<file path="src/rtl/reaction_display_driver_if.sv">
// Load/display bundle between the reaction-time core and the display driver.
interface reaction_display_driver_if;
  logic [13:0] value_in;
  logic        load;
  logic        blank;
  logic        busy;
  logic        overflow;
  logic [6:0]  seg;
  logic [3:0]  an;

  modport master (output value_in, load, blank, input busy, overflow, seg, an);
  modport slave  (input value_in, load, blank, output busy, overflow, seg, an);
endinterface

</file>
<file path="src/rtl/reaction_display_driver.sv">
// Binary-to-BCD converter (shift-add-3, one bit per clock) feeding a
// four-digit multiplexed 7-segment scanner with leading-zero suppression.
module reaction_display_driver #(
  parameter int REFRESH_DIV    = 2500,
  parameter bit SEG_ACTIVE_LOW = 1'b1,
  parameter bit AN_ACTIVE_LOW  = 1'b1
) (
  input  logic                        clk,
  input  logic                        rst_n,
  reaction_display_driver_if.slave    bus
);

  localparam int            RW       = $clog2(REFRESH_DIV);
  localparam logic [RW-1:0] REF_LAST = RW'(REFRESH_DIV - 1);
  localparam logic [6:0]    SEG_RST  = SEG_ACTIVE_LOW ? 7'h40 : 7'h3F;
  localparam logic [3:0]    AN_RST   = AN_ACTIVE_LOW ? 4'b1110 : 4'b0001;

  typedef enum logic [1:0] {IDLE, SHIFT, COMMIT} state_t;

  function automatic logic [15:0] add3(input logic [15:0] b);
    logic [15:0] r;
    r = b;
    for (int i = 0; i < 4; i++)
      if (b[4*i +: 4] >= 4'd5) r[4*i +: 4] = b[4*i +: 4] + 4'd3;
    return r;
  endfunction

  function automatic logic [6:0] seg_pat(input logic [3:0] d);
    case (d)
      4'd0:    seg_pat = 7'h3F;
      4'd1:    seg_pat = 7'h06;
      4'd2:    seg_pat = 7'h5B;
      4'd3:    seg_pat = 7'h4F;
      4'd4:    seg_pat = 7'h66;
      4'd5:    seg_pat = 7'h6D;
      4'd6:    seg_pat = 7'h7D;
      4'd7:    seg_pat = 7'h07;
      4'd8:    seg_pat = 7'h7F;
      4'd9:    seg_pat = 7'h6F;
      default: seg_pat = 7'h00;
    endcase
  endfunction

  state_t        state_q;
  logic [3:0]    cnt_q;
  logic          busy_q, overflow_q, ovf_pend_q;
  logic [15:0]   disp_q;
  logic [13:0]   bin_q;
  logic [15:0]   bcd_q;
  logic [29:0]   shift_d;
  logic [RW-1:0] ref_q;
  logic [1:0]    dig_q;
  logic [6:0]    seg_q, seg_d;
  logic [3:0]    an_q, an_d;
  logic [3:0]    show;
  logic [3:0]    cur_digit;
  logic          load_ok;

  assign load_ok = (state_q == IDLE) && bus.load;
  assign shift_d = {add3(bcd_q), bin_q} << 1;

  // Conversion control and committed display register
  always_ff @(posedge clk or negedge rst_n) begin
    if (!rst_n) begin
      state_q    <= IDLE;
      cnt_q      <= 4'd0;
      busy_q     <= 1'b0;
      overflow_q <= 1'b0;
      ovf_pend_q <= 1'b0;
      disp_q     <= 16'h0000;
    end else begin
      case (state_q)
        IDLE: if (bus.load) begin
          state_q    <= SHIFT;
          cnt_q      <= 4'd0;
          busy_q     <= 1'b1;
          ovf_pend_q <= (bus.value_in > 14'd9999);
        end
        SHIFT: begin
          cnt_q <= cnt_q + 4'd1;
          if (cnt_q == 4'd13) state_q <= COMMIT;
        end
        COMMIT: begin
          disp_q     <= bcd_q;
          overflow_q <= ovf_pend_q;
          busy_q     <= 1'b0;
          state_q    <= IDLE;
        end
        default: state_q <= IDLE;
      endcase
    end
  end

  // Shift register datapath carries no reset; it is always reloaded before use
  always_ff @(posedge clk) begin
    if (load_ok) begin
      bin_q <= (bus.value_in > 14'd9999) ? 14'd9999 : bus.value_in;
      bcd_q <= 16'h0000;
    end else if (state_q == SHIFT) begin
      {bcd_q, bin_q} <= shift_d;
    end
  end

  assign show      = {|disp_q[15:12], |disp_q[15:8], |disp_q[15:4], 1'b1};
  assign cur_digit = disp_q[{dig_q, 2'b00} +: 4];

  always_comb begin
    seg_d = 7'h00;
    an_d  = 4'b0000;
    if (!bus.blank) begin
      an_d = 4'b0001 << dig_q;
      if (show[dig_q]) seg_d = seg_pat(cur_digit);
    end
    if (SEG_ACTIVE_LOW) seg_d = ~seg_d;
    if (AN_ACTIVE_LOW)  an_d  = ~an_d;
  end

  // Scan counters and registered pin drive
  always_ff @(posedge clk or negedge rst_n) begin
    if (!rst_n) begin
      ref_q <= '0;
      dig_q <= 2'd0;
      seg_q <= SEG_RST;
      an_q  <= AN_RST;
    end else begin
      seg_q <= seg_d;
      an_q  <= an_d;
      if (ref_q == REF_LAST) begin
        ref_q <= '0;
        dig_q <= dig_q + 2'd1;
      end else begin
        ref_q <= ref_q + 1'b1;
      end
    end
  end

  assign bus.busy     = busy_q;
  assign bus.overflow = overflow_q;
  assign bus.seg      = seg_q;
  assign bus.an       = an_q;

endmodule

</file>
<file path="src/flat_wrapper.sv">
// flat-port wrapper written by rule: the top's interface ports become plain ports
module reaction_display_driver_flat 
#(
  parameter int REFRESH_DIV    = 2500,
  parameter bit SEG_ACTIVE_LOW = 1'b1,
  parameter bit AN_ACTIVE_LOW  = 1'b1
)
  (clk, rst_n, bus_value_in, bus_load, bus_blank, bus_busy, bus_overflow, bus_seg, bus_an);
  reaction_display_driver_if bus_i ();
  input  logic clk;
  input  logic rst_n;
  input wire logic [$bits(bus_i.value_in)-1:0] bus_value_in;
  input wire logic [$bits(bus_i.load)-1:0] bus_load;
  input wire logic [$bits(bus_i.blank)-1:0] bus_blank;
  output wire logic [$bits(bus_i.busy)-1:0] bus_busy;
  output wire logic [$bits(bus_i.overflow)-1:0] bus_overflow;
  output wire logic [$bits(bus_i.seg)-1:0] bus_seg;
  output wire logic [$bits(bus_i.an)-1:0] bus_an;
  assign bus_i.value_in = bus_value_in;
  assign bus_i.load = bus_load;
  assign bus_i.blank = bus_blank;
  assign bus_busy = bus_i.busy;
  assign bus_overflow = bus_i.overflow;
  assign bus_seg = bus_i.seg;
  assign bus_an = bus_i.an;
  reaction_display_driver #(.REFRESH_DIV(REFRESH_DIV), .SEG_ACTIVE_LOW(SEG_ACTIVE_LOW), .AN_ACTIVE_LOW(AN_ACTIVE_LOW)) u_core (.clk(clk), .rst_n(rst_n), .bus(bus_i));
endmodule
</file>
<file path="config.mk">
export PLATFORM = ihp-sg13g2
export DESIGN_NAME = reaction_display_driver_flat
export DESIGN_NICKNAME = d
export VERILOG_FILES = /design/src/rtl/reaction_display_driver_if.sv /design/src/rtl/reaction_display_driver.sv /design/src/flat_wrapper.sv
export SDC_FILE = /design/constraint.sdc
export NUM_CORES = 1
export LEC_CHECK = 0
export ABC_AREA = 1
export ABC_CLOCK_PERIOD_IN_PS = 2750
export BUFFER_PORTS_ARGS = -buffer_cell sg13g2_buf_2
export CORE_MARGIN = 24
export CORE_UTILIZATION = 40
export DETAILED_ROUTE_END_ITERATION = 12
export PLACE_DENSITY = 0.63
export SLEW_MARGIN = 20
export SYNTH_ARGS = -nofsm -noshare
export SYNTH_HDL_FRONTEND = slang
export SYNTH_SLANG_ARGS = --single-unit
</file>
<file path="constraint.sdc">
create_clock -name clk -period 2.75 [get_ports clk]
set_input_delay 0.275 -clock clk [delete_from_list [all_inputs] [get_ports clk]]
set_output_delay 0.275 -clock clk [all_outputs]
set_load 0.02 [all_outputs]
</file>
# Word level (Yosys, flattened, before mapping)
# Memories as Yosys holds them, arrays and structs flattened.
# Cells that the tools add are included.
# totals
reg_bits,80
romBits,112
inputBits,18
out_inout_bits,13
elab_cells,68
n_memories,1
# classes
n_addsub,7
n_lt_le_gt_ge,6
eq_ne,6
shifts,2
mux,20
bitwise_logic,2
n_reduce_logical,12
# memory_table
memory,words,word_bits,rd,rd_clocked_by_memory_dff,wr,line,text
(name not given),16,7,1,0,0,reaction_display_driver.sv:29,case (d)
# ops
operator,count
two-way mux 14 bit,3
two-way mux 4 bit,5
">= comparator 4 x 3 -> 1 bit, second input constant",4
variable part select 16 x 5 -> 4 bit,1
"greater-than comparator 14 bit, second input constant",1
two-way mux 7 bit,2
"adder 12 x 1 -> 12 bit, second input constant",1
"adder 4 x 2 -> 4 bit, second input constant",3
"== test 12 bit, second input constant",1
two-way mux 12 bit,1
OR reduction 12 bit,1
one-hot mux 4 bit (2 select lines),1
AND reduction 2 bit,4
OR reduction 8 bit,1
inverter 7 bit,1
nonzero test 2 bit,3
"adder 4 x 1 -> 4 bit, second input constant",1
"== test 4 bit, second input constant",1
two-way mux 2 bit,2
inverter 4 bit,1
one-hot mux 2 bit (2 select lines),1
OR reduction 4 bit,1
"left shift 1 x 2 -> 4 bit, first input constant",1
"adder 3 x 2 -> 3 bit, second input constant",1
12 further kinds,13

# Depth between registers and ports, before layout
# Gate-level depths: netlist of run 1.
# depth
ltp_word,6
ltp_mapped,12

# Least setup slack after synthesis of run 1
# OpenSTA, ideal clock, no wires.
# synth_timing
kind,register -> register
start,register u_core.ref_q[0]
end,register u_core.ref_q[11]
setup_ns,0.119
arrival_ns,0.884
slack_ns,1.747
path_stages_with_launch,8
period_less_slack_ns,1.003
path_cell_list,dfrbpq_1 nand2_2 nor3_2 nand4_1 nor3_2 nand2_1 nand2_1 nor2b_2
# synth_via
elab_chain_len,2
word_cells_on_any_way,3
# synth_lines
item,line,text
start: declaration,reaction_display_driver.sv:51,logic [RW-1:0] ref_q;
start signal: assignment,reaction_display_driver.sv:132,ref_q <= ref_q + 1'b1;
adder 12 x 1 -> 12 bit / == test 12 bit (equally long branches),"reaction_display_driver.sv:132, reaction_display_driver.sv:128",
two-way mux 12 bit *,reaction_display_driver.sv:128,if (ref_q == REF_LAST) begin
# Every way passes the cells marked *; elsewhere a longest branch is shown, timed or not.
# A chain may end at the register's enable or synchronous reset.

# Final worst setup path of run 1
# layout_timing
start,register u_core.dig_q[1]
end,register u_core.seg_q[4] (netlist: u_core.bus.seg[4])
# layout_via
elab_chain_len,5
word_cells_on_any_way,7
# layout_lines
item,line,text
start: declaration,reaction_display_driver.sv:52,logic [1:0] dig_q;
start signal: assignment,reaction_display_driver.sv:130,dig_q <= dig_q + 2'd1;
variable part select 16 x 5 -> 4 bit / binary-select mux 1 bit (select 2 bit) (equally long branches),"reaction_display_driver.sv:105, reaction_display_driver.sv:112",
memory read (16 x 7 bit) / two-way mux 1 bit (equally long branches),-,
two-way mux 7 bit *,reaction_display_driver.sv:112,if (show[dig_q]) seg_d = seg_pat(cur_digit);
two-way mux 7 bit *,reaction_display_driver.sv:110,if (!bus.blank) begin
inverter 7 bit *,reaction_display_driver.sv:114,if (SEG_ACTIVE_LOW) seg_d = ~seg_d;
net u_core.seg_d[4],reaction_display_driver.sv:53,"logic [6:0] seg_q, seg_d;"
end signal: assignment,reaction_display_driver.sv:126,seg_q <= seg_d;
end: declaration,reaction_display_driver.sv:53,
# Mark *: on every way through the listed nets, which the timed path passes. The rest lies on a longest branch. The select of a mux whose other input is x is not followed.

==> results of run 1 <==
-- report_power, final --
part	switching, uW	internal [uW]
combinational	536	352
clock	285	438
sequential	135	2100
-- registers in the layout, indices dropped and copies added, names as in the netlist --
| signal | count |
|---|---|
| u_core.bcd_q | 16 |
| u_core.disp_q | 16 |
| u_core.bin_q | 14 |
| u_core.ref_q | 12 |
| u_core.bus.seg | 7 |
| u_core.bus.an | 4 |
| u_core.cnt_q | 4 |
| u_core.dig_q | 2 |
| u_core.state_q | 2 |
| u_core.bus.busy | 1 |
| u_core.bus.overflow | 1 |
| u_core.ovf_pend_q | 1 |
-- layout by cell type (no fill, tap or decap), drive strengths merged --
cell type   n
o21ai      42
mux2        3
a22oi      16
xor2        3
buf        73
xnor2       6
dfrbpq     80
nand2b      6
nand4       4
a21oi      32
and2        1
nor3       11
nor2b       5
nand3      15
inv        69
tiehi      30
nand2      58
nor2       56
nor4        5
nand3b      4
-- worst max-delay path: stages (launching register included) --
cell and delay (ns):
sg13g2_dfrbpq_1 0.21, sg13g2_buf_1 0.13, sg13g2_nor2_1 0.09, sg13g2_nand2_1 0.05
sg13g2_o21ai_1 0.05, sg13g2_nor2_1 0.06, sg13g2_nand2_1 0.14, sg13g2_nor2_2 0.11
sg13g2_inv_1 0.07, sg13g2_a21oi_2 0.10, sg13g2_nand2_1 0.06
-- per-layer routing --
metal   vias up  share of wire (%)
Metal5        -                  0
Metal4        0                2.5
Metal3       44                 44
Metal2     1250                 54
Metal1     1608                  -
-- through the flow --
stage,cells,setup slack (ns),power (uW)
final,519,1.55,3850
after global routing,519,1.40,4090
after CTS,519,1.56,3890
after floorplan,457,1.75,2880
after detailed placement,502,1.53,3150
after global placement,502,1.56,3120
-- path summary, 6_finish.rpt --
path | cells after the start | slack [ns] | end | from
worst max-delay path | 10 | 1.55 | u_core.bus.seg[4]$_DFF_PN0_ | u_core.dig_q[1]$_DFFE_PN0P_
worst min-delay path | 2 | 0.08 | u_core.bus.an[2]$_DFF_PN1_ | bus_blank
worst max register to register | 10 | 1.55 | u_core.bus.seg[4]$_DFF_PN0_ | u_core.dig_q[1]$_DFFE_PN0P_
worst min register to register | 2 | 0.30 | u_core.bcd_q[0]$_SDFFE_PP0P_ | u_core.bin_q[13]$_DFFE_PP_
max in group asynchronous | 3 | 2.02 | u_core.disp_q[12]$_DFFE_PN0P_ | rst_n
min in group asynchronous | 1 | 0.18 | u_core.state_q[0]$_DFFE_PN0P_ | rst_n
-- final cells by class --
type                    count  area [um2]  share of cell area, %
clock buffers              17         392                   5.04
multi-input cells         267        2410                   31.0
repair buffers             56         461                   5.92
inverters                  69         379                   4.87
tie cells                  30         218                   2.80
flip-flops and latches     80        3920                   50.4
-- cell families (layout without fill, tap and decap cells) --
logic type             after synthesis  in the layout  share of synthesized area (%)
AND/OR/NAND/NOR                    165            165                           20.2
AO/OA/AOI/OAI                       90             90                           12.5
flip-flops                          80             80                           57.5
buffers and inverters               80            142                           7.00
XOR/XNOR                             9              9                           1.92
multiplexers                         3              3                          0.799
other                                1             30                          0.106
==> results.txt, run 1 <==
The number of setup violations in the final report came out at 0. The worst slack on hold paths came out at 0.0814 ns. The average footprint of a synthesized cell is about 16 um2. In the final timing run, aggregate negative setup slack is 0 ns. The count of max-cap constraint violations is 0. The vertical extent of the die came out at around 180 um.

Global routing used 4.92% of the available tracks across all layers. The placed cell area is around 0.0074 mm2. The post-route Metal2 wirelength is approximately 5700 um.

Hold repair after CTS inserted 0 buffers. The first global-routing pass estimated around 18000 um of wire. The post-route clock period utilization is a little over two fifths.

Summed over all nets, wire length on Metal4 after detailed routing comes to between 200 and 300 um. Measured on the finished design, the core utilization comes to between 40% and 50%. In the routed design, unresolved DRC markers number 0. The headroom to the max-slew limit came out at 86.5%. The Metal2 usage in global routing came out at 12.3%. TritonCTS built the clock tree. Yosys instantiated no cell more often than sg13g2_dfrbpq_1.

The checks that failed: max-fanout violations. Sorting the synthesized cells by area gives the leading types as sg13g2_dfrbpq_1, sg13g2_nand2_1, sg13g2_o21ai_1. Setup repair after global routing left no endpoint under its margin. The post-synthesis sequential element count is 80.

The max-fanout violation count came out at 1. The clock-pin slew reported for the worst setup and hold paths after clock tree synthesis is approximately 0.030 ns. The synthesized netlist contains 30 unique library cells. The synthesized netlist occupies a cell area of slightly below 0.007 mm2.

The number of placement rows is 33. The maximum VDD drop came out at about 2.5 mV. Clock tree synthesis inserted a total of 17 buffers. In the final design database the tool counted roughly 540 nets.

Relative to the synthesized area, the layout overhead comes to 14.2%. The critical path in this run is classified as reg -> reg. The final hold violation count is 0. The count of buffers added on input and output ports is 30. The final number of max-transition violations is 0.

The proportion of netlist area held by the largest area contributor came out at a little under three fifths. In this run the power density over the cells is slightly below 500 mW/mm2. The share of the Yosys chip area taken by registers is a little under three fifths.

The flow ran to the end, but the final reports show violations. In the synthesized netlist the dominant register cell turns out to be sg13g2_dfrbpq_1. After legalization and detailed placement, the total HPWL measured 8320 um. For this block, the routed nets add up to around 11000 um of wire. The worst setup path is captured at a flip-flop. The area of all placed cells without fillers is a little under 0.008 mm2.

The total Metal3 wirelength after detailed routing came out at ~4600 um. The path class of the tightest hold or removal check is in -> reg. The clock network latency to the later pin of the worst-skew pair is roughly 0.33 ns. For this block, the initial DRC count from the detailed router was ~100. The average vias per placed instance came out at 5.59. The initial core utilization is between 40% and 50%. The die outline width came out at between 150 and 200 um. The core footprint came out at about 0.016 mm2. The count of antenna diodes in the layout came out at 0. The routed length per placed instance is 20.4 um.

The global placer's final weighted congestion is about 0.50. The clock passes through at most 2 buffers. The count of antenna-violating nets left after detailed routing came out at 0. For this design, the sink count on the clock tree is 80. The die area came out at 0.0319 mm2.

The number of H-tree branching levels is 4. The aggregate global routing overflow is 0. In this run the clock root is driven by a sg13g2_buf_4. The Metal4 capacity usage during global routing came out at 0%.

The number of gates resized after CTS came out at 0. The number of vias after detailed routing came out at ~2.9k. The number of tap cells inserted is 0. Data arrives at the worst endpoint at ~1.4 ns. In this run the worst path has a maximum fanout of 5. The via count of the first global-routing pass is just over 3k.

The worst clock skew came out at between 0.003 and 0.004 ns. The number of antenna violations at the first check in global routing is 0. sg13g2_dfrbpq_1 takes more of the synthesized area than any other cell.

By count the netlist is led by sg13g2_dfrbpq_1, sg13g2_inv_1, sg13g2_nand2_1. The reported leakage power came out at about 0.56 uW. The total of fill cells in the finished design came out at 985. The post-layout minimum cycle time came out at around 1.2 ns. The detailed-router iteration count before antenna repair is 4. After clock tree synthesis, the setup repair step added 0 buffers. 31 I/O pins were placed. Based on the critical path, the design can be clocked at up to around 830 MHz. The worst setup path is launched from a flip-flop. Global routing consumed, on the Metal3 layer, ~7.9% of the routing resources. The layer with the highest usage after global routing is Metal2.

Counting every instance in the synthesized netlist gives around 430. The number of warnings issued by yosys is 1. The slew at the pin closest to its max-slew limit is between 0.3 and 0.4 ns. The data required time at the worst endpoint is between 2 and 3 ns. The pin count of the biggest net entering global routing came out at 17. The share of layout cells above drive strength 1 came out at approximately an eighth.
(Power assumes the default switching activity.)
==> run 2, diff against run 1 <==
--- a/config.mk
+++ b/config.mk
@@ -6,7 +6,7 @@
 export NUM_CORES = 1
 export LEC_CHECK = 0
 export ABC_AREA = 1
-export ABC_CLOCK_PERIOD_IN_PS = 2750
+export ABC_CLOCK_PERIOD_IN_PS = 1150
 export BUFFER_PORTS_ARGS = -buffer_cell sg13g2_buf_2
 export CORE_MARGIN = 24
 export CORE_UTILIZATION = 40
==> constraint.sdc (replaced) <==
create_clock -name clk -period 1.15 [get_ports clk]
set_input_delay 0.115 -clock clk [delete_from_list [all_inputs] [get_ports clk]]
set_output_delay 0.115 -clock clk [all_outputs]
set_load 0.02 [all_outputs]
==> results.txt, run 2 (same netlist as run 1, synthesis figures left out) <==
The share of layout cells above drive strength 1 came out at 16.3% (was 11.8%). The total of fill cells in the finished design is 950 (was 985). The number of buffer cells added on primary ports came to 30 (unchanged). The maximum VDD drop is 10.1 mV (was 2.52 mV). The detailed-route DRC error count is 0 (unchanged). The die outline width came out at 179 um (unchanged). Largest regs: u_core.bcd_q (16), u_core.disp_q (16), u_core.bin_q (14) (unchanged). The number of cells on the worst reg-to-reg path is 9 (was 10). The detailed-router iteration count before antenna repair came out at 4 (unchanged). The pin count of the biggest net entering global routing came out at 17 (unchanged). The headroom to the max-slew limit is 90.5% (was 86.5%). The clock network latency to the later pin of the worst-skew pair is 0.33 ns (about the same).

The number of H-tree branching levels came to 4 (unchanged). The number of placement rows came out at 33 (unchanged). The count of max-cap constraint violations came to 0 (unchanged). The worst slack on hold paths is 0.0150 ns (was 0.0814 ns). The startpoint-to-endpoint class of the critical path is reg -> reg (unchanged). The footprint of the flip-flops and latches is 0.00393 mm2 (was 0.00392 mm2).

The clock-pin slew reported for the worst setup and hold paths after clock tree synthesis is 0.03 ns (about the same). The total power of the final layout is 9310 uW (was 3850 uW). The worst min-delay path startpoint is bus_value_in[13] (was bus_blank). The global-route wire length before repair came out at 17800 um (was 17900 um). The start of the worst register-to-register path is u_core.dig_q[0]$_DFFE_PN0P_ (was u_core.dig_q[1]$_DFFE_PN0P_). The worst hold path cell count came to 3 (was 2). Commonest cells after routing, fill and taps aside: sg13g2_dfrbpq_1, sg13g2_inv_1, sg13g2_nand2_1, sg13g2_nor2_1, sg13g2_o21ai_1 (unchanged). The count of antenna diodes in the layout came out at 0 (unchanged). The area of combinational cells with multiple inputs is 0.00245 mm2 (was 0.00241 mm2). The maximum fanout along the worst path came out at 5 (unchanged).

The worst min-delay path category was in -> reg (unchanged). The worst clock skew came to 0.00461 ns (was 0.00387 ns). The final number of max-transition violations is 0 (unchanged).

The I/O pin count is 31 (unchanged). The final hold violation count came out at 0 (unchanged). The average vias per placed instance is 5.60 (was 5.59). The clock sink count is 80 (unchanged). The count of antenna-violating nets left after detailed routing is 0 (unchanged). The data required time at the worst endpoint came out at 1.35 ns (was 2.96 ns). The layout net count came out at 561 (was 539). The core footprint was 0.0162 mm2 (unchanged). The TritonCTS buffer count came out at 17 (unchanged).

The initial core utilization came out at 42.0% (unchanged). The vertical extent of the die is 179 um (unchanged). Outcome: complete, but fails checks (unchanged).

The most common library cell in the layout ignoring fill and taps is sg13g2_dfrbpq_1 (unchanged). The total routing usage reported by global routing is 4.90% (was 4.92%). The aggregate global routing overflow is 0 (unchanged). The max-fanout violation count was 1 (unchanged). The area growth from synthesis to layout is 18.9% (was 14.2%). The number of design-rule violations left by the first detailed-router iteration is 111 (was 101). The register-to-register setup slack came out at 0.06 ns (was 1.55 ns).

The terminus of the critical flop-to-flop path is u_core.bus.seg[6]$_DFF_PN1_ (was u_core.bus.seg[4]$_DFF_PN0_). The die area is 0.0319 mm2 (unchanged). The top achievable clock speed came out at 914 MHz (was 833 MHz).

The root buffer cell is sg13g2_buf_4 (unchanged). The power density normalized to cell area came out at 1150 mW/mm2 (was 494 mW/mm2). The CTS tree is done (unchanged). The endpoint arrival time on the critical path came to 1.30 ns (was 1.41 ns). The via count of the first global-routing pass is 3023 (was 3036).

The slew at the pin closest to its max-slew limit came out at 0.238 ns (was 0.337 ns). The global placer's final weighted congestion came to 0.502 (about the same). The aggregate routed wire length is 11000 um (was 10600 um). The post-route clock period utilization is 95.1% (was 43.7%).

The number of antenna violations at the first check in global routing is 0 (unchanged). The final cell count without fillers is 541 (was 519). The type of destination of the critical path is a flip-flop (unchanged). The detailed-placement wirelength estimate came to 8300 um (was 8320 um).

The end of the worst hold path is u_core.bin_q[13]$_DFFE_PP_ (was u_core.bus.an[2]$_DFF_PN1_). The number of tap cells inserted came out at 0 (unchanged). The number of vias after detailed routing was 3031 (was 2902). The reported leakage power came out at 0.548 uW (was 0.559 uW). The number of setup violations in the final report is 0 (unchanged). The post-layout minimum cycle time came out at 1.09 ns (was 1.20 ns). The number of cells after detailed placement is 505 (was 502).

Failing checks: max-fanout violations (unchanged). Setup repair after global routing missed its margin: yes (was no). The routed length per placed instance came to 20.4 um (about the same).

The buffer depth of the longest clock path came out at 2 (unchanged). The critical path startpoint category was a flip-flop (unchanged).
run 2: changes by cell type in the layout (fill, tap and decap cells not counted), moves of 2 or more:
cell                  delta
sg13g2_nor2_1            -4
sg13g2_dfrbpq_1          -4
sg13g2_dlygate4sd3_1     +8
sg13g2_nor2_2            +4
sg13g2_nand2_2           +2
sg13g2_inv_1             -4
sg13g2_dfrbpq_2          +4
sg13g2_nand2_1           -2
sg13g2_buf_1             +3
sg13g2_buf_2             +9
sg13g2_inv_2             +3
run 2: final cells by class:
type / count / area share [%]
repair buffers: 78 / 9.04
multi-input cells: 267 / 30.2
flip-flops and latches: 80 / 48.4
inverters: 69 / 4.81
clock buffers: 17 / 4.84
tie cells: 30 / 2.69
run 2: critical path: stages (launching register included):
cell             delay (ns)
sg13g2_dfrbpq_2        0.22
sg13g2_buf_2           0.10
sg13g2_nor2_1          0.09
sg13g2_nor3_2          0.06
sg13g2_nor2_2          0.09
sg13g2_inv_2           0.07
sg13g2_nor2_2          0.08
sg13g2_buf_1           0.09
sg13g2_o21ai_1         0.08
sg13g2_nor3_1          0.08
run 2: stage by stage:
stage | utilization, % | TNS (ns) | cell area [um2] | setup slack, ns
after CTS | 49.2 | 0 | 7980 | 0.0267
final | 49.9 | 0 | 8100 | 0.0560
after global placement | 45.9 | 0 | 7450 | 0.0581
after floorplan | - | 0 | 7030 | 0.147
after global routing | 49.9 | -0.0950 | 8100 | -0.0448
after detailed placement | 45.9 | -0.132 | 7450 | -0.0334
run 2: per-layer routing:
layer,global-route usage [%],vias to the layer above,wire (um)
Metal1,-,1650,-
Metal2,12.2,1324,6050
Metal3,7.75,57,4740
Metal4,0.128,0,242
Metal5,0,-,0
run 2: what timing repair did:
action                                  in CTS  in global routing
resized for setup                            3                 15
setup buffers                                0                 11
hold buffers                                 8                  0
endpoints found under the setup margin       7                 16
pin swaps                                    1                 13
hold endpoints to repair                    10                  0
run 2: worst max path at each step:
stage | cells past startpoint | slack [ns] | from | to
after global routing | 10 | -0.04 | u_core.dig_q[0]$_DFFE_PN0P_ | u_core.bus.seg[6]$_DFF_PN1_
after CTS | 10 | 0.03 | u_core.dig_q[1]$_DFFE_PN0P_ | u_core.bus.seg[6]$_DFF_PN1_
after global placement | 10 | 0.06 | u_core.dig_q[0]$_DFFE_PN0P_ | u_core.bus.seg[6]$_DFF_PN1_
final | 9 | 0.06 | u_core.dig_q[0]$_DFFE_PN0P_ | u_core.bus.seg[6]$_DFF_PN1_
after detailed placement | 11 | -0.03 | u_core.dig_q[0]$_DFFE_PN0P_ | u_core.bus.seg[5]$_DFF_PN0_
after floorplan | 7 | 0.15 | u_core.ref_q[0]$_DFF_PN0_ | u_core.ref_q[11]$_DFF_PN0_
run 2: power by group:
group | total (uW) | internal, uW | switching, uW
Clock | 1730 | 1050 | 678
Combinational | 2230 | 907 | 1320
Sequential | 5350 | 5020 | 329
Total | 9310 | 6980 | 2330
==> run 3, diff against run 2 <==
--- a/config.mk
+++ b/config.mk
@@ -6,12 +6,12 @@
 export NUM_CORES = 1
 export LEC_CHECK = 0
 export ABC_AREA = 1
-export ABC_CLOCK_PERIOD_IN_PS = 1150
-export BUFFER_PORTS_ARGS = -buffer_cell sg13g2_buf_2
+export ABC_CLOCK_PERIOD_IN_PS = 1400
 export CORE_MARGIN = 24
 export CORE_UTILIZATION = 40
 export DETAILED_ROUTE_END_ITERATION = 12
-export PLACE_DENSITY = 0.63
+export DONT_BUFFER_PORTS = 1
+export PLACE_DENSITY = 0.6
 export SLEW_MARGIN = 20
 export SYNTH_ARGS = -nofsm -noshare
 export SYNTH_HDL_FRONTEND = slang
==> constraint.sdc (replaced) <==
create_clock -name clk -period 1.4 [get_ports clk]
set_input_delay 0.14 -clock clk [delete_from_list [all_inputs] [get_ports clk]]
set_output_delay 0.14 -clock clk [all_outputs]
set_load 0.02 [all_outputs]
==> results.txt, run 3 (same netlist as run 1, synthesis figures left out) <==
The number of placement rows came out at 33 (unchanged). The number of cells after detailed placement was 465 (was 505). The internal power consumption came out at 5650 uW (was 6980 uW).

The start of the worst register-to-register path is u_core.dig_q[0]$_DFFE_PN0P_ (unchanged). The pin count of the biggest net entering global routing is 28 (was 17). The number of vias after detailed routing came out at 2867 (was 3031).

The number of cells on the worst reg-to-reg path came out at 9 (unchanged). The slew at the pin closest to its max-slew limit is 0.310 ns (was 0.238 ns). The detailed-placement wirelength estimate came out at 7620 um (was 8300 um).

The number of design-rule violations left by the first detailed-router iteration came out at 112 (was 111). The number of tap cells inserted is 0 (unchanged). The average vias per placed instance came out at 5.69 (was 5.60). The post-layout minimum cycle time came out at between 1 and 1.5 ns.

The terminus of the critical flop-to-flop path was u_core.bus.seg[2]$_DFF_PN0_ (was u_core.bus.seg[6]$_DFF_PN1_). Setup repair after global routing missed its margin: no (was yes). The total Metal3 wirelength after detailed routing is 4790 um (was 4740 um). The data required time at the worst endpoint is 1.55 ns (was 1.35 ns). The area growth from synthesis to layout is 13.8% (was 18.9%). The top layer reached by signal wires is Metal4 (unchanged). The switching component of the power came to 1910 uW (was 2330 uW). The number of setup violations in the final report is 0 (unchanged). The count of antenna diodes in the layout is 0 (unchanged).

The total of fill cells in the finished design is 951 (was 950). The TritonCTS buffer count came to 17 (unchanged). The vertical extent of the die is 179 um (unchanged). The area of all placed cells without fillers is 0.00775 mm2 (was 0.00810 mm2). The clock-pin slew reported for the worst setup and hold paths after clock tree synthesis came out at 0.03 ns (about the same). The number of buffer cells added on primary ports was 0 (was 30). The die outline width came to 179 um (unchanged).

The most common library cell in the layout ignoring fill and taps is sg13g2_dfrbpq_1 (unchanged). Commonest cells after routing, fill and taps aside: sg13g2_dfrbpq_1, sg13g2_inv_1, sg13g2_nand2_1, sg13g2_nor2_1, sg13g2_o21ai_1 (unchanged). Outcome: complete, but fails checks (unchanged). The routed length per placed instance was 21.8 um (was 20.4 um). The aggregate global routing overflow came out at 0 (unchanged). The final cell count without fillers was 504 (was 541).

The startpoint-to-endpoint class of the critical path was in -> async (was reg -> reg). The number of antenna violations at the first check in global routing came out at 0 (unchanged). The placed cell area is 0.00707 mm2 (was 0.00745 mm2). The detailed-route DRC error count is 0 (unchanged).

The maximum VDD drop is 14.0 mV (was 10.1 mV). The worst clock skew is 0.00821 ns (was 0.00461 ns). The power density normalized to cell area came out at 975 mW/mm2 (was 1150 mW/mm2). The layout net count came out at 524 (was 561). The via count of the first global-routing pass came out at 2928 (was 3023). The max-fanout violation count is 1 (unchanged). The headroom to the max-slew limit came out at 87.7% (was 90.5%).

The worst hold path cell count is 3 (unchanged). The global placer's final weighted congestion was 0.479 (was 0.502). The core occupancy in the finished layout came out at 47.8% (was 49.9%). The end of the worst hold path is u_core.bin_q[1]$_DFFE_PP_ (was u_core.bin_q[13]$_DFFE_PP_). The share of layout cells above drive strength 1 is 6.15% (was 16.3%).

The CTS tree is done (unchanged). The buffer count from post-CTS setup fixing is 0 (unchanged). The final number of max-transition violations came to 0 (unchanged). The Metal4 routed wirelength came out at 142 um (was 242 um). The post-route clock period utilization came out at a little under nine tenths. The endpoint arrival time on the critical path came out at 1.34 ns (was 1.30 ns). The post-route Metal2 wirelength came out at 6040 um (was 6050 um). The proportion of total power due to net switching came out at 25.3% (was 25.0%). The buffer depth of the longest clock path is 2 (unchanged). The clock sink count came to 80 (unchanged).

The initial core utilization was 42.0% (unchanged). The count of antenna-violating nets left after detailed routing is 0 (unchanged). The detailed-router iteration count before antenna repair is 4 (unchanged).

The worst slack on hold paths is 0.0272 ns (was 0.0150 ns). The reported leakage power is 0.568 uW (was 0.548 uW). Largest regs: u_core.bcd_q (16), u_core.disp_q (16), u_core.bin_q (14) (unchanged). Failing checks: max-fanout violations (unchanged). The sequential power share was 58.8% (was 57.5%). The global-route wire length before repair is 17700 um (was 17800 um). The maximum fanout along the worst path is 8 (was 5). The I/O pin count was 31 (unchanged). The number of gates resized after CTS is 0 (was 3). The clock network latency to the later pin of the worst-skew pair was 0.33 ns (about the same).

Based on the critical path, the design can be clocked at up to 839 MHz. The number of H-tree branching levels came out at 4 (unchanged). The die area is 0.0319 mm2 (unchanged).

The total routing usage reported by global routing is 4.86% (was 4.90%). The count of max-cap constraint violations came to 0 (unchanged). The summed negative setup slack over all endpoints came out at 0 ns (unchanged). The worst min-delay path startpoint is bus_value_in[1] (was bus_value_in[13]).

The final hold violation count is 0 (unchanged). The type of destination of the critical path was an async pin (was flip-flop). The worst min-delay path category is in -> reg (unchanged). The share of power burned in combinational logic came out at 22.1% (was 23.9%). The proportion of power drawn by the clock network is 19.1% (was 18.5%). The core footprint is 0.0162 mm2 (unchanged). The register-to-register setup slack is 0.22 ns (was 0.06 ns). The critical path startpoint category was an input pin (was flip-flop).

The aggregate routed wire length is 11000 um (about the same). The root buffer cell is sg13g2_buf_4 (unchanged).
[run 3: cell count changes in the layout (fill, tap and decap cells not counted), moves of 3 or more]
cell,change
sg13g2_nor2_1,+4
sg13g2_inv_1,+4
sg13g2_buf_2,-39
sg13g2_nor2_2,-4
sg13g2_dfrbpq_2,-4
sg13g2_inv_2,-3
sg13g2_dlygate4sd3_1,+7
sg13g2_buf_1,-3
sg13g2_dfrbpq_1,+4
[run 3: how the worst max path moves through the flow]
stage                                           start                     endpoint  slack, ns  depth (start not counted)
after floorplan             u_core.ref_q[0]$_DFF_PN0_   u_core.ref_q[11]$_DFF_PN0_       0.40                          7
after global placement    u_core.dig_q[0]$_DFFE_PN0P_  u_core.bus.seg[1]$_DFF_PN0_       0.27                          8
after detailed placement  u_core.dig_q[0]$_DFFE_PN0P_  u_core.bus.seg[2]$_DFF_PN0_       0.25                          9
after CTS                 u_core.dig_q[0]$_DFFE_PN0P_  u_core.bus.seg[2]$_DFF_PN0_       0.23                          9
after global routing      u_core.dig_q[0]$_DFFE_PN0P_  u_core.bus.seg[2]$_DFF_PN0_       0.07                          9
final                                           rst_n    u_core.ref_q[1]$_DFF_PN0_       0.21                          4
[run 3: power by group through the flow]
stage | combinational, uW | sequential [uW] | clock, uW
6_report | 1670 | 4440 | 1450
3_3_place_gp | 1560 | 4470 | 0
2_1_floorplan | 1270 | 4380 | 0
4_1_cts | 1670 | 4450 | 1480
5_1_grt | 1930 | 4520 | 1570
3_5_place_dp | 1610 | 4480 | 0
[run 3: metrics by stage]
step                power [uW]  worst slack (ns)
finish                    7560             0.208
global route              8010            0.0703
CTS                       7600             0.230
detailed placement        6100             0.247
global placement          6030             0.267
floorplan                 5660             0.397
[run 3: repair_timing]
action | 4_1_cts | 5_1_grt
hold buffers | 15 | 0
endpoints found under the setup margin | 0 | 0
endpoints found under the hold margin | 46 | 0
[run 3: worst max-delay path, cell delays in order]
cell                  delay [ns]
sg13g2_dlygate4sd3_1        0.43
sg13g2_buf_1                0.24
sg13g2_buf_1                0.27
sg13g2_buf_1                0.26
[run 3: layout make-up]
type / instances / area, um2 / area share [%]
Sequential cell: 80 / 3920 / 50.5
Multi-Input combinational cell: 267 / 2410 / 31.1
Timing Repair Buffer: 41 / 434 / 5.59
Clock buffer: 17 / 392 / 5.05
Inverter: 69 / 379 / 4.89
Tie cell: 30 / 218 / 2.81
[run 3: routing by layer]
layer   vias up  GRT usage [%]
Metal1     1576              -
Metal2     1243           12.1
Metal3       48           7.83
Metal4        0              0
Metal5        -              0
